**src/rtl/dmem_arbiter_pkg.sv**
```systemverilog
// Shared types and constants for the data-memory arbiter.
package dmem_arbiter_pkg;

   typedef enum logic [1:0] {
      IDLE   = 2'd0,
      ACCESS = 2'd1,
      DONE   = 2'd2
   } state_e;

   typedef enum logic {
      OWN_CPU = 1'b0,
      OWN_DMA = 1'b1
   } owner_e;

   // Width of the optional statistics counters
   localparam int unsigned STAT_W = 16;

   // Width of the access-cycle and streak counters (both limited to 1..15)
   localparam int unsigned CNT_W = 4;

endpackage

```
**src/rtl/dmem_arbiter_sat_counter.sv**
```systemverilog
// Saturating up-counter with synchronous clear; clear wins over increment.
module arb_sat_counter #(
   parameter int unsigned WIDTH = 4,
   parameter int unsigned MAX   = 15
) (
   input  logic             clk_i,
   input  logic             rst_i,
   input  logic             inc_i,
   input  logic             clr_i,
   output logic [WIDTH-1:0] cnt_o
);

   localparam logic [WIDTH-1:0] MaxV = WIDTH'(MAX);

   logic [WIDTH-1:0] cnt_q;
   logic [WIDTH-1:0] cnt_d;

   // Next count: clear, saturating increment, or hold
   always_comb begin
      cnt_d = cnt_q;
      if (clr_i) begin
         cnt_d = '0;
      end else if (inc_i && (cnt_q != MaxV)) begin
         cnt_d = cnt_q + WIDTH'(1);
      end
   end

   // Count register
   always_ff @(posedge clk_i or posedge rst_i) begin
      if (rst_i) begin
         cnt_q <= '0;
      end else begin
         cnt_q <= cnt_d;
      end
   end

   assign cnt_o = cnt_q;

endmodule

```
**src/rtl/dmem_arbiter.sv**
```systemverilog
// Two-master arbiter for the single-port data RAM (CPU port 0, DMA port 1).
// CPU has fixed priority; a streak limiter lets a waiting DMA in after
// MAX_CPU_STREAK consecutive CPU grants.
// Optional statistics counters/ports: define DMEM_ARB_STATS_EN.
module dmem_arbiter
   import dmem_arbiter_pkg::*;
#(
   parameter int unsigned ADDR_W         = 32,
   parameter int unsigned DATA_W         = 32,
   parameter int unsigned ACC_CYCLES     = 1,
   parameter int unsigned MAX_CPU_STREAK = 4
) (
   input  logic              clk,
   input  logic              reset,
   input  logic              cpu_req,
   input  logic              cpu_we,
   input  logic [ADDR_W-1:0] cpu_addr,
   input  logic [DATA_W-1:0] cpu_wdata,
   output logic              cpu_ack,
   output logic [DATA_W-1:0] cpu_rdata,
   output logic              cpu_stall,
   input  logic              dma_req,
   input  logic              dma_we,
   input  logic [ADDR_W-1:0] dma_addr,
   input  logic [DATA_W-1:0] dma_wdata,
   output logic              dma_ack,
   output logic [DATA_W-1:0] dma_rdata,
   output logic              mem_read,
   output logic              mem_write,
   output logic [ADDR_W-1:0] mem_addr,
   output logic [DATA_W-1:0] mem_wdata,
   input  logic [DATA_W-1:0] mem_rdata
`ifdef DMEM_ARB_STATS_EN
   ,
   output logic [STAT_W-1:0] stat_cpu_grants,
   output logic [STAT_W-1:0] stat_dma_grants,
   output logic [STAT_W-1:0] stat_conflicts
`endif
);

   localparam logic [CNT_W-1:0] AccLast   = CNT_W'(ACC_CYCLES - 1);
   localparam logic [CNT_W-1:0] StreakMax = CNT_W'(MAX_CPU_STREAK);

   state_e              state_q;
   owner_e              owner_q;
   logic                we_q;
   logic [ADDR_W-1:0]   addr_q;
   logic [DATA_W-1:0]   wdata_q;
   logic [CNT_W-1:0]    cyc_q;
   logic                mem_read_q;
   logic                mem_write_q;
   logic                cpu_ack_q;
   logic                dma_ack_q;
   logic [DATA_W-1:0]   cpu_rdata_q;
   logic [DATA_W-1:0]   dma_rdata_q;

   logic                grant_cpu;
   logic                grant_dma;
   logic                sel_we;
   logic [ADDR_W-1:0]   sel_addr;
   logic [DATA_W-1:0]   sel_wdata;
   logic                streak_inc;
   logic                streak_clr;
   logic [CNT_W-1:0]    streak;

   // IDLE arbitration: CPU first unless a waiting DMA has hit the streak limit
   always_comb begin
      grant_cpu = 1'b0;
      grant_dma = 1'b0;
      if (state_q == IDLE) begin
         if (cpu_req && !(dma_req && (streak == StreakMax))) begin
            grant_cpu = 1'b1;
         end else if (dma_req) begin
            grant_dma = 1'b1;
         end
      end
   end

   // Request fields of the master being granted
   always_comb begin
      sel_we    = grant_dma ? dma_we    : cpu_we;
      sel_addr  = grant_dma ? dma_addr  : cpu_addr;
      sel_wdata = grant_dma ? dma_wdata : cpu_wdata;
   end

   assign streak_inc = grant_cpu & dma_req;
   assign streak_clr = grant_dma | ((state_q == IDLE) & ~dma_req);

   arb_sat_counter #(
      .WIDTH (CNT_W),
      .MAX   (MAX_CPU_STREAK)
   ) u_streak (
      .clk_i (clk),
      .rst_i (reset),
      .inc_i (streak_inc),
      .clr_i (streak_clr),
      .cnt_o (streak)
   );

   // Access sequencer: latch on grant, hold strobes ACC_CYCLES, ack in DONE
   always_ff @(posedge clk or posedge reset) begin
      if (reset) begin
         state_q     <= IDLE;
         owner_q     <= OWN_CPU;
         we_q        <= 1'b0;
         addr_q      <= '0;
         wdata_q     <= '0;
         cyc_q       <= '0;
         mem_read_q  <= 1'b0;
         mem_write_q <= 1'b0;
         cpu_ack_q   <= 1'b0;
         dma_ack_q   <= 1'b0;
         cpu_rdata_q <= '0;
         dma_rdata_q <= '0;
      end else begin
         cpu_ack_q <= 1'b0;
         dma_ack_q <= 1'b0;
         case (state_q)
            IDLE: begin
               if (grant_cpu || grant_dma) begin
                  owner_q     <= grant_dma ? OWN_DMA : OWN_CPU;
                  we_q        <= sel_we;
                  addr_q      <= sel_addr;
                  wdata_q     <= sel_wdata;
                  cyc_q       <= AccLast;
                  mem_read_q  <= ~sel_we;
                  mem_write_q <= sel_we;
                  state_q     <= ACCESS;
               end
            end
            ACCESS: begin
               if (cyc_q == '0) begin
                  mem_read_q  <= 1'b0;
                  mem_write_q <= 1'b0;
                  if (!we_q) begin
                     if (owner_q == OWN_CPU) begin
                        cpu_rdata_q <= mem_rdata;
                     end else begin
                        dma_rdata_q <= mem_rdata;
                     end
                  end
                  cpu_ack_q <= (owner_q == OWN_CPU);
                  dma_ack_q <= (owner_q == OWN_DMA);
                  state_q   <= DONE;
               end else begin
                  cyc_q <= cyc_q - CNT_W'(1);
               end
            end
            DONE: begin
               state_q <= IDLE;
            end
            default: begin
               state_q <= IDLE;
            end
         endcase
      end
   end

   assign mem_read  = mem_read_q;
   assign mem_write = mem_write_q;
   assign mem_addr  = addr_q;
   assign mem_wdata = wdata_q;
   assign cpu_ack   = cpu_ack_q;
   assign dma_ack   = dma_ack_q;
   assign cpu_rdata = cpu_rdata_q;
   assign dma_rdata = dma_rdata_q;
   assign cpu_stall = cpu_req & ~cpu_ack_q;

`ifdef DMEM_ARB_STATS_EN
   logic conflict;

   assign conflict = (state_q == IDLE) & cpu_req & dma_req;

   arb_sat_counter #(
      .WIDTH (STAT_W),
      .MAX   ((1 << STAT_W) - 1)
   ) u_stat_cpu (
      .clk_i (clk),
      .rst_i (reset),
      .inc_i (grant_cpu),
      .clr_i (1'b0),
      .cnt_o (stat_cpu_grants)
   );

   arb_sat_counter #(
      .WIDTH (STAT_W),
      .MAX   ((1 << STAT_W) - 1)
   ) u_stat_dma (
      .clk_i (clk),
      .rst_i (reset),
      .inc_i (grant_dma),
      .clr_i (1'b0),
      .cnt_o (stat_dma_grants)
   );

   arb_sat_counter #(
      .WIDTH (STAT_W),
      .MAX   ((1 << STAT_W) - 1)
   ) u_stat_conf (
      .clk_i (clk),
      .rst_i (reset),
      .inc_i (conflict),
      .clr_i (1'b0),
      .cnt_o (stat_conflicts)
   );
`else
   // Statistics disabled: no counters, no extra ports
`endif

endmodule
```
**config.mk**
```make
export PLATFORM = asap7
export DESIGN_NAME = dmem_arbiter
export DESIGN_NICKNAME = d
export VERILOG_FILES = /design/src/rtl/dmem_arbiter_pkg.sv /design/src/rtl/dmem_arbiter_sat_counter.sv /design/src/rtl/dmem_arbiter.sv
export SDC_FILE = /design/constraint.sdc
export NUM_CORES = 1
export LEC_CHECK = 0
export BUFFER_PORTS_ARGS = -buffer_cell BUFx3_ASAP7_75t_R
export CORE_MARGIN = 2
export CORE_UTILIZATION = 35
export CORNER = TC
export DETAILED_ROUTE_END_ITERATION = 8
export PLACE_DENSITY = 0.71
export SETUP_SLACK_MARGIN = 30.0
export SYNTH_ARGS = -nofsm -noshare
export SYNTH_HDL_FRONTEND = slang
export SYNTH_SLANG_ARGS = --single-unit
```
**constraint.sdc**
```tcl
# times in ps, capacitances in fF
create_clock -name clk -period 580 [get_ports clk]
set_input_delay 116 -clock clk [delete_from_list [all_inputs] [get_ports clk]]
set_output_delay 116 -clock clk [all_outputs]
set_load 2 [all_outputs]
```
==> impl_metrics.py, run 1 <==
metrics = {
    "route": {
        "firstDrtPassIters": 4,
        "route.m3.wl_um": 1500,
        "dr_wl_m4_um": 545,
        "ant_nets": 0,
        "num_vias": 10137,
        "drc": 0,
        "vias_per_cell": 7.49,
        "wl_per_cell_um": 2.71,
        "wirelength_m2_um": 1320,
        "drt-total-wl_um": 3680,
        "drt_iter0_drc": 277,
    },
    "timing": {
        "tns_ps": 0,
        "rsz0062_at_grt": "false",
        "slew_viol_final": 0,
        "clock_skew_ps": 6.05,
        "slew-limit-headroom": 0.0827,
        "finalCriticalPeriod_ps": 398,
        "fmax_ghz": 2.51,
        "tightest_slew_ps": 294,
        "hold_viol": 0,
        "final-setup-viol-count": 0,
        "period_share": 0.686,
    },
    "synthesis": {
        "synth_cell_type_count": 35,
        "synthFlopType": "DFFASRHQNx1",
        "yosysTopAreaCellShare": 0.464,
        "ys_warn_count": 1,
        "synthCells": 810,
        "yosysTopAreaCell": "DFFASRHQNx1",
        "synthesis.area_um2": 118,
        "synth_seq_cells": 144,
        "synth_area_per_cell_um2": 0.145,
        "async_flop_share": 1.00,
        "yosysSeqAreaShare": 0.464,
        "synthTopCellsByArea": "DFFASRHQNx1 46%, OA222x2 9.5%, OR5x1 6.3%",
    },
    "power": {
        "intPower_mw": 1.22,
        "pwr-share-comb": 0.549,
        "switching_share": 0.354,
        "total_leakage_power_nw": 111,
        "power_frac_seq": 0.301,
        "totalPowerFinal_mw": 1.89,
        "p_per_area_mw_per_mm2": 12200,
        "p_sw_mw": 0.668,
        "ir_worst_vdd_mv": 3.36,
        "pwr-share-clk": 0.150,
    },
    "die": {
        "pin_count": 299,
        "initial_utilization": 0.356,
        "core_um2": 330,
        "fp.dieW_um": 22.3,
        "dieArea_um2": 498,
        "die_h_um": 22.3,
        "num_rows": 67,
    },
    "cells_and_area": {
        "finalNetCount": 1373,
        "antennaDiodeCount": 0,
        "stdcell_count": 1354,
        "multi_input_area_um2": 49.5,
        "drive_gt1_frac": 0.501,
        "fillers": 1672,
        "ff_latch_area_um2": 54.6,
        "synthToLayoutAreaGrowth_pct": 31.1,
    },
    "placed_design": {
        "placed_cells": 1322,
        "gp_congestion": 0.572,
        "io_buffers": 298,
        "post-dp-hpwl_um": 2550,
    },
    "global_route": {
        "grt_overflow": 0,
        "grt_pass1_wl_um": 5390,
        "grt_max_degree": 90,
        "use_m4": 0.0479,
        "grt_util_m2": 0.190,
        "grt_util_all_layers": 0.0858,
        "grt_pass1_vias": 8878,
        "busiest_layer": "M2",
        "grt_util_m3": 0.142,
    },
    "setup_path": {
        "worstReg2RegStart": "state_q[1]",
        "reg2reg_slack_ps": 182,
        "r2r-end": "mem_addr[20]",
        "reg2reg_depth": 5,
        "start_kind": "flop",
        "arrival_ps": 461,
        "critPathKind": "reg -> reg",
        "critPathRequiredTime_ps": 643,
        "worst-path-max-fanout": 63,
        "end_kind": "flop",
    },
    "hold_path": {
        "hold_class": "in -> async",
    },
    "cts": {
        "clk_pin_slew_ps": 18,
        "clock_latency_ps": 85,
        "cts_buffer_depth": 2,
        "ctsResizeCount": 0,
        "cts_hold_buf": 0,
        "numCtsBuffers": 17,
        "postCtsSetupBuffers": 0,
        "htreeDepth": 4,
        "cts.sinks": 144,
        "cts_tree": "built",
        "cts-root-buf": "BUFx4",
    },
    "run": {
        "max-cap-violations": 0,
    },
    "status": {
        "outcome": "finished clean",
    },
}
[final cells by class]
| class | count | share of cell area |
|---|---|---|
| Tie cell | 144 | 0.0409 |
| Clock buffer | 18 | 0.0230 |
| Multi-Input combinational cell | 441 | 0.321 |
| Inverter | 147 | 0.0421 |
| Sequential cell | 144 | 0.354 |
| Tap cell | 134 | 0.0254 |
| Timing Repair Buffer | 312 | 0.178 |
| Clock inverter | 14 | 0.0154 |
[synth_stat cells, drive strengths merged, types with 2 or more instances]
cell,instances
AND2,7
AND3,68
AND4,3
AND5,2
AO21,4
AOI21,2
BUF,77
DFFASRHQN,144
INV,147
NAND2,9
NAND3,2
OA21,66
OA222,64
OAI21,4
OR2,65
OR3,72
OR5,63
[flip-flops by register name (all words and copies together) (netlist names), 2 cells and up]
| name | count |
|---|---|
| cyc_q | 4 |
| u_streak.cnt_o | 4 |
| dma_rdata | 32 |
| mem_addr | 32 |
| mem_wdata | 32 |
| state_q | 2 |
| cpu_rdata | 32 |
[cells in the final DEF (no fill, tap or decap), drive strengths merged, types with 2 or more instances in the layout]
cell and count:
CKINVDC 4, TIEHI 144, INV 157, NAND2 9, AOI21 2, OAI21 4
AND2 7, OR5 63, AND5 2, NAND3 2, OA222 64, OR2 65
AND3 68, OR3 72, AND4 3, OA21 66, BUF 330, AO21 4
DFFASRHQN 144
[critical path, stage by stage (launching register included)]
cell         delay (ps)
DFFASRHQNx1          94
AND2x4               37
OA21x2              117
BUFx3                57
OA222x2              37
AND3x2               28
[stage by stage]
stage | utilization | hold slack [ps] | worst slack [ps] | area, um^2
2_1_floorplan | - | 54.0 | 74.3 | 124
3_3_place_gp | 0.449 | 57.2 | 172 | 148
3_5_place_dp | 0.449 | 57.3 | 173 | 148
4_1_cts | 0.467 | 47.9 | 184 | 154
5_1_grt | 0.467 | 45.8 | 173 | 154
6_report | 0.467 | 49.6 | 182 | 154
[routing by layer]
metal,share of wire,vias to the layer above
M7,0,-
M6,0,0
M5,0.085,2
M4,0.15,205
M3,0.41,890
M2,0.36,5482
M1,-,3558
[logic make-up after synthesis]
group           count (synthesis)  synth area share
xor+xnor                        1           0.00136
flops                         144             0.464
buf+inv                       224             0.114
other cells                     1          0.000372
compound gates                147             0.171
simple gates                  293             0.249
[how the worst max path moves through the flow]
stage,from,end,slack [ps]
finish,state_q[1],mem_addr[20],182
detailed placement,cpu_req,mem_addr[20],173
global route,state_q[1],mem_addr[20],173
CTS,state_q[1],mem_addr[20],184
global placement,cpu_req,mem_addr[20],172
floorplan,reset,cpu_ack,74
[power groups by stage]
stage / registers [mW] / logic, mW / clock network (mW)
6_report: 0.568 / 1.04 / 0.282
5_1_grt: 0.574 / 1.08 / 0.295
4_1_cts: 0.568 / 1.04 / 0.287
3_5_place_dp: 0.574 / 1.04 / 0
3_3_place_gp: 0.573 / 1.03 / 0
2_1_floorplan: 0.568 / 0.755 / 0
Power figures use the tool's default switching activity.
==> run 2, diff against run 1 <==
--- a/config.mk
+++ b/config.mk
@@ -10,7 +10,7 @@
 export CORE_UTILIZATION = 35
 export CORNER = TC
 export DETAILED_ROUTE_END_ITERATION = 8
-export PLACE_DENSITY = 0.71
+export PLACE_DENSITY = 0.73
 export SETUP_SLACK_MARGIN = 30.0
 export SYNTH_ARGS = -nofsm -noshare
 export SYNTH_HDL_FRONTEND = slang
==> constraint.sdc (replaced) <==
# times in ps, capacitances in fF
create_clock -name clk -period 340 [get_ports clk]
set_input_delay 68 -clock clk [delete_from_list [all_inputs] [get_ports clk]]
set_output_delay 68 -clock clk [all_outputs]
set_load 2 [all_outputs]
==> run 2 against run 1 <==
  * Setup slack worse by 150 ps
  * Power up 74%
  * Non-clock buffer count up 51
  * Via count about the same
  * Clock power up 71%
  * Register-to-register slack worse by 150 ps
  * Flip-flop and latch count unchanged
  * Combinational power up 77%
==> impl_metrics.py, run 2 (synthesized netlist as in run 1, its figures left out) <==
metrics = {
    "timing": {
        "rsz0062_at_grt": "false",
        "tns_ps": 0,
        "tightest_slew_ps": 166,
        "fmax_ghz": 3.22,
        "slew-limit-headroom": 0.480,
        "finalCriticalPeriod_ps": 311,
        "clock_skew_ps": 6.78,
        "final-setup-viol-count": 0,
        "slew_viol_final": 0,
        "timing.final.ws_setup_ps": 29.1,
        "hold_viol": 0,
        "period_share": 0.914,
    },
    "die": {
        "dieArea_um2": 498,
        "fp.dieW_um": 22.3,
        "pin_count": 299,
        "initial_utilization": 0.356,
        "num_rows": 67,
        "core_um2": 330,
        "die_h_um": 22.3,
    },
    "setup_path": {
        "arrival_ps": 376,
        "crit_chain": "BUFx6f -> NAND2x2 -> OR3x1 -> BUFx8 -> OA222x2 -> AND3x2",
        "end_kind": "flop",
        "slowest_stage": "DFFASRHQNx1",
        "cp_slowest_stage_delay_ps": 68,
        "worst-path-max-fanout": 47,
        "start_kind": "flop",
        "critPathRequiredTime_ps": 405,
        "critPathKind": "reg -> reg",
    },
    "cts": {
        "cts_buffer_depth": 2,
        "clk_pin_slew_ps": 18,
        "htreeDepth": 4,
        "clock_latency_ps": 86,
        "cts_tree": "built",
        "cts.sinks": 144,
        "cts-root-buf": "BUFx4",
        "numCtsBuffers": 17,
    },
    "route": {
        "num_vias": 10131,
        "drt_iter0_drc": 252,
        "ant_nets": 0,
        "vias_per_cell": 7.21,
        "firstDrtPassIters": 4,
        "drc": 0,
        "wl_per_cell_um": 2.63,
        "drt-total-wl_um": 3690,
    },
    "cells_and_area": {
        "antennaDiodeCount": 0,
        "fillers": 1595,
        "final_area_um2": 159,
        "final_common_cell": "BUFx3",
        "drive_gt1_frac": 0.521,
        "layout_common_cells": "314 x BUFx3, 145 x INVx1, 144 x DFFASRHQNx1, 144 x TIEHIx1, 72 x OR3x1",
        "synthToLayoutAreaGrowth_pct": 35.4,
        "finalNetCount": 1424,
    },
    "power": {
        "intPower_mw": 2.13,
        "pwr-share-clk": 0.147,
        "p_sw_mw": 1.15,
        "power_frac_seq": 0.292,
        "p_per_area_mw_per_mm2": 20600,
        "ir_worst_vdd_mv": 4.48,
        "pwr-share-comb": 0.562,
        "totalPowerFinal_mw": 3.28,
        "switching_share": 0.352,
        "total_leakage_power_nw": 119,
    },
    "global_route": {
        "grt_pass1_wl_um": 5410,
        "grt_max_degree": 76,
        "grt_overflow": 0,
        "grt_pass1_vias": 8990,
        "grt_util_all_layers": 0.0863,
    },
    "status": {
        "outcome": "finished clean",
    },
    "hold_path": {
        "hold_class": "in -> async",
    },
    "placed_design": {
        "post-dp-hpwl_um": 2680,
        "pre_cts_slack_ps": 35.6,
        "placed_area_um2": 150,
        "io_buffers": 298,
        "gp_congestion": 0.573,
    },
    "run": {
        "max-cap-violations": 0,
    },
}
## run 2: cell count changes in the layout (fill, tap and decap cells not counted)
cell / previous run / this run
BUFx10: 16 / 17
BUFx2: 0 / 31
BUFx3: 310 / 314
BUFx6f: 2 / 16
BUFx8: 1 / 2
INVx3: 1 / 2
INVx4: 3 / 2
INVx5: 4 / 3
INVx6: 3 / 4
## run 2: power by group through the flow
stage / sequential (mW) / combinational, mW / clock, mW
6_report: 0.956 / 1.84 / 0.481
5_1_grt: 0.967 / 1.93 / 0.503
4_1_cts: 0.961 / 1.82 / 0.487
3_5_place_dp: 0.972 / 1.82 / 0
3_3_place_gp: 0.970 / 1.81 / 0
2_1_floorplan: 0.966 / 1.29 / 0
## run 2: area by class of cell
class / count / area [um^2] / area share
clock buffer: 18 / 3.54 / 0.0223
clock inverter: 14 / 2.38 / 0.0149
inverter: 147 / 6.49 / 0.0408
multi-input combinational: 441 / 49.5 / 0.311
sequential: 144 / 54.6 / 0.343
tap: 134 / 3.91 / 0.0246
tie: 144 / 6.30 / 0.0396
timing repair buffer: 363 / 32.4 / 0.204
## run 2: final timing paths
check / from / endpoint / slack (ps) / cells after the start
setup / recovery: state_q[1] / mem_wdata[15] / 29 / 6
setup reg to reg: state_q[1] / mem_wdata[15] / 29 / 6
max in group asynchronous: reset / mem_wdata[18] / 267 / 3
hold / removal: reset / dma_rdata[16] / 2 / 3
hold reg to reg: cyc_q[3] / cyc_q[3] / 58 / 1
min in group clk: mem_rdata[29] / cpu_rdata[29] / 6 / 2
## run 2: per-layer routing
layer | vias up | wire length [um] | track usage | part of all wire
M1 | 3660 | - | - | -
M2 | 5388 | 1250 | 0.185 | 0.34
M3 | 893 | 1600 | 0.150 | 0.43
M4 | 188 | 541 | 0.0468 | 0.15
M5 | 2 | 294 | 0.0472 | 0.080
M6 | 0 | 0 | 0 | 0
M7 | - | 0 | 0 | 0
## run 2: per-stage QoR
| stage | util | instances | hold WS (ps) |
|---|---|---|---|
| finish | 0.482 | 1405 | 2.20 |
| global route | 0.482 | 1405 | 0.605 |
| CTS | 0.474 | 1370 | 0.00648 |
| detailed placement | 0.455 | 1337 | 58.0 |
| global placement | 0.455 | 1337 | 56.8 |
| floorplan | - | 953 | 54.0 |
## run 2: critical path, delay by kind of cell, from the launching register on
kind,cells,cell delay [ps]
AO/OA/AOI/OAI,1,54
flip-flops,1,68
buffers and inverters,2,61
AND/OR/NAND/NOR,3,70
## run 2: what timing repair did
item,CTS,global route
hold buffers,1,30
resized for setup,0,1
setup endpoints to repair,0,72
setup buffers,0,5
hold endpoints to repair,2,57
==> run 3, diff against run 2 <==
--- a/config.mk
+++ b/config.mk
@@ -7,10 +7,10 @@
 export LEC_CHECK = 0
 export BUFFER_PORTS_ARGS = -buffer_cell BUFx3_ASAP7_75t_R
 export CORE_MARGIN = 2
-export CORE_UTILIZATION = 35
+export CORE_UTILIZATION = 30
 export CORNER = TC
 export DETAILED_ROUTE_END_ITERATION = 8
-export PLACE_DENSITY = 0.73
+export PLACE_DENSITY = 0.66
 export SETUP_SLACK_MARGIN = 30.0
 export SYNTH_ARGS = -nofsm -noshare
 export SYNTH_HDL_FRONTEND = slang
==> run 3 against run 2 <==
  * Design area rose by 1.0%
  * Setup slack worse by 1.0 ps
  * Global-route usage decreased by 0.60 points
  * Power grew 0.80%
  * Die area rose by 14%
  * Clock power about the same
  * Fmax down 0.32%
  * Cell count is 1.5% higher
  * Combinational power about the same
  * Core utilization shrank 6.2 points
==> impl_metrics.py, run 3 (synthesized netlist as in run 1, its figures left out) <==
metrics = {
    "placed_design": {
        "placed_cells": 1349,
        "post-dp-hpwl_um": 2720,
        "gp_congestion": 0.555,
        "io_buffers": 298,
    },
    "timing": {
        "tns_ps": 0,
        "rsz0062_at_grt": "false",
        "slew_viol_final": 0,
        "fmax_ghz": 3.21,
        "tightest_slew_ps": 201,
        "hold_viol": 0,
        "final-setup-viol-count": 0,
        "finalCriticalPeriod_ps": 312,
        "period_share": 0.917,
        "slew-limit-headroom": 0.373,
        "clock_skew_ps": 8.49,
    },
    "cts": {
        "clk_pin_slew_ps": 19,
        "clock_latency_ps": 89,
        "numCtsBuffers": 17,
        "cts.sinks": 144,
        "htreeDepth": 4,
        "cts-root-buf": "BUFx4",
        "cts_buffer_depth": 2,
        "cts_tree": "built",
    },
    "status": {
        "outcome": "finished clean",
    },
    "power": {
        "p_per_area_mw_per_mm2": 20600,
        "ir_worst_vdd_mv": 4.71,
        "total_leakage_power_nw": 121,
    },
    "die": {
        "num_rows": 72,
        "dieArea_um2": 566,
        "fp.dieW_um": 23.8,
        "die_h_um": 23.8,
        "core_um2": 383,
        "initial_utilization": 0.307,
        "pin_count": 299,
    },
    "global_route": {
        "grt_max_degree": 67,
        "busiest_layer": "M2",
        "grt_overflow": 0,
        "grt_util_all_layers": 0.0803,
        "grt_pass1_vias": 9247,
        "use_m4": 0.0512,
        "grt_util_m2": 0.173,
        "grt_util_m3": 0.140,
        "grt_pass1_wl_um": 5640,
    },
    "setup_path": {
        "worst-path-max-fanout": 45,
        "start_kind": "flop",
        "critPathKind": "reg -> reg",
        "slowest_stage": "DFFASRHQNx1",
        "cp_slowest_stage_delay_ps": 81,
        "arrival_ps": 378,
        "end_kind": "flop",
        "crit_chain": "NAND2x2 -> BUFx3 -> OR3x1 -> BUFx10 -> OA222x2 -> AND3x2",
        "critPathRequiredTime_ps": 406,
    },
    "route": {
        "wl_per_cell_um": 2.69,
        "vias_per_cell": 7.19,
        "drt_iter0_drc": 269,
        "firstDrtPassIters": 4,
        "ant_nets": 0,
        "num_vias": 10253,
        "drc": 0,
        "drt-total-wl_um": 3840,
    },
    "cells_and_area": {
        "ff_latch_area_um2": 54.6,
        "finalNetCount": 1435,
        "drive_gt1_frac": 0.527,
        "multi_input_area_um2": 49.6,
        "layout_common_cells": "322 x BUFx3, 145 x INVx1, 144 x DFFASRHQNx1, 144 x TIEHIx1, 72 x OR3x1",
        "final_common_cell": "BUFx3",
        "synthToLayoutAreaGrowth_pct": 36.7,
        "fillers": 1858,
        "stdcell_count": 1426,
        "antennaDiodeCount": 0,
    },
    "run": {
        "max-cap-violations": 0,
    },
    "hold_path": {
        "hold_class": "in -> async",
    },
}
==> run 3: area by class of cell <==
cell class / count / area share
Tie cell: 144 / 0.0392
Clock buffer: 18 / 0.0220
Clock inverter: 14 / 0.0159
Multi-Input combinational cell: 441 / 0.308
Inverter: 147 / 0.0404
Sequential cell: 144 / 0.340
Tap cell: 144 / 0.0261
Timing Repair Buffer: 374 / 0.208
==> run 3: where the power goes <==
part,switching [mW],internal (mW),leakage [nW]
clock network,0.241,0.242,7.15
logic,0.838,1.03,87.2
registers,0.0835,0.873,26.2
==> run 3: repair_timing <==
item	CTS	global route
endpoints found under the hold margin	67	0
setup endpoints to repair	65	82
resized for setup	0	7
pin swaps	1	5
cloned	0	1
hold buffers	33	0
setup buffers	3	8
==> run 3: final timing paths <==
kind                                    from            end  slack, ps  depth (start not counted)
worst max-delay path              state_q[0]  mem_wdata[15]         28                          6
worst max register to register    state_q[0]  mem_wdata[15]         28                          6
max in group asynchronous              reset  dma_rdata[10]        223                          4
min in group clk                cpu_addr[30]   mem_addr[30]         16                          3
worst min-delay path                   reset   mem_addr[19]          8                          3
worst min register to register      cyc_q[3]       cyc_q[3]         58                          1
==> run 3: metrics by stage <==
stage                util  setup slack (ps)  cell area, um^2  hold WS (ps)  power, mW
floorplan               -              72.0              124          54.0       2.25
global placement    0.394              33.9              151          57.8       2.79
detailed placement  0.394              31.5              151          56.8       2.80
CTS                 0.417              29.9              160          13.2       3.30
global route        0.419              31.8              161          1.76       3.43
finish              0.419              28.1              161          8.34       3.30
==> run 3: critical path, delay by kind of cell, from the launching register on <==
kind / cells / cell delay [ps]
AOI/OAI and AO/OA: 1 / 46
buffers and inverters: 2 / 55
DFF: 1 / 81
and+or+nand+nor: 3 / 76
==> run 3: per-layer routing <==
layer | share of wire | vias up | wire length [um]
M1 | - | 3682 | -
M2 | 0.35 | 5545 | 1330
M3 | 0.43 | 856 | 1640
M4 | 0.16 | 168 | 609
M5 | 0.069 | 2 | 266
M6 | 0 | 0 | 0
M7 | 0 | - | 0
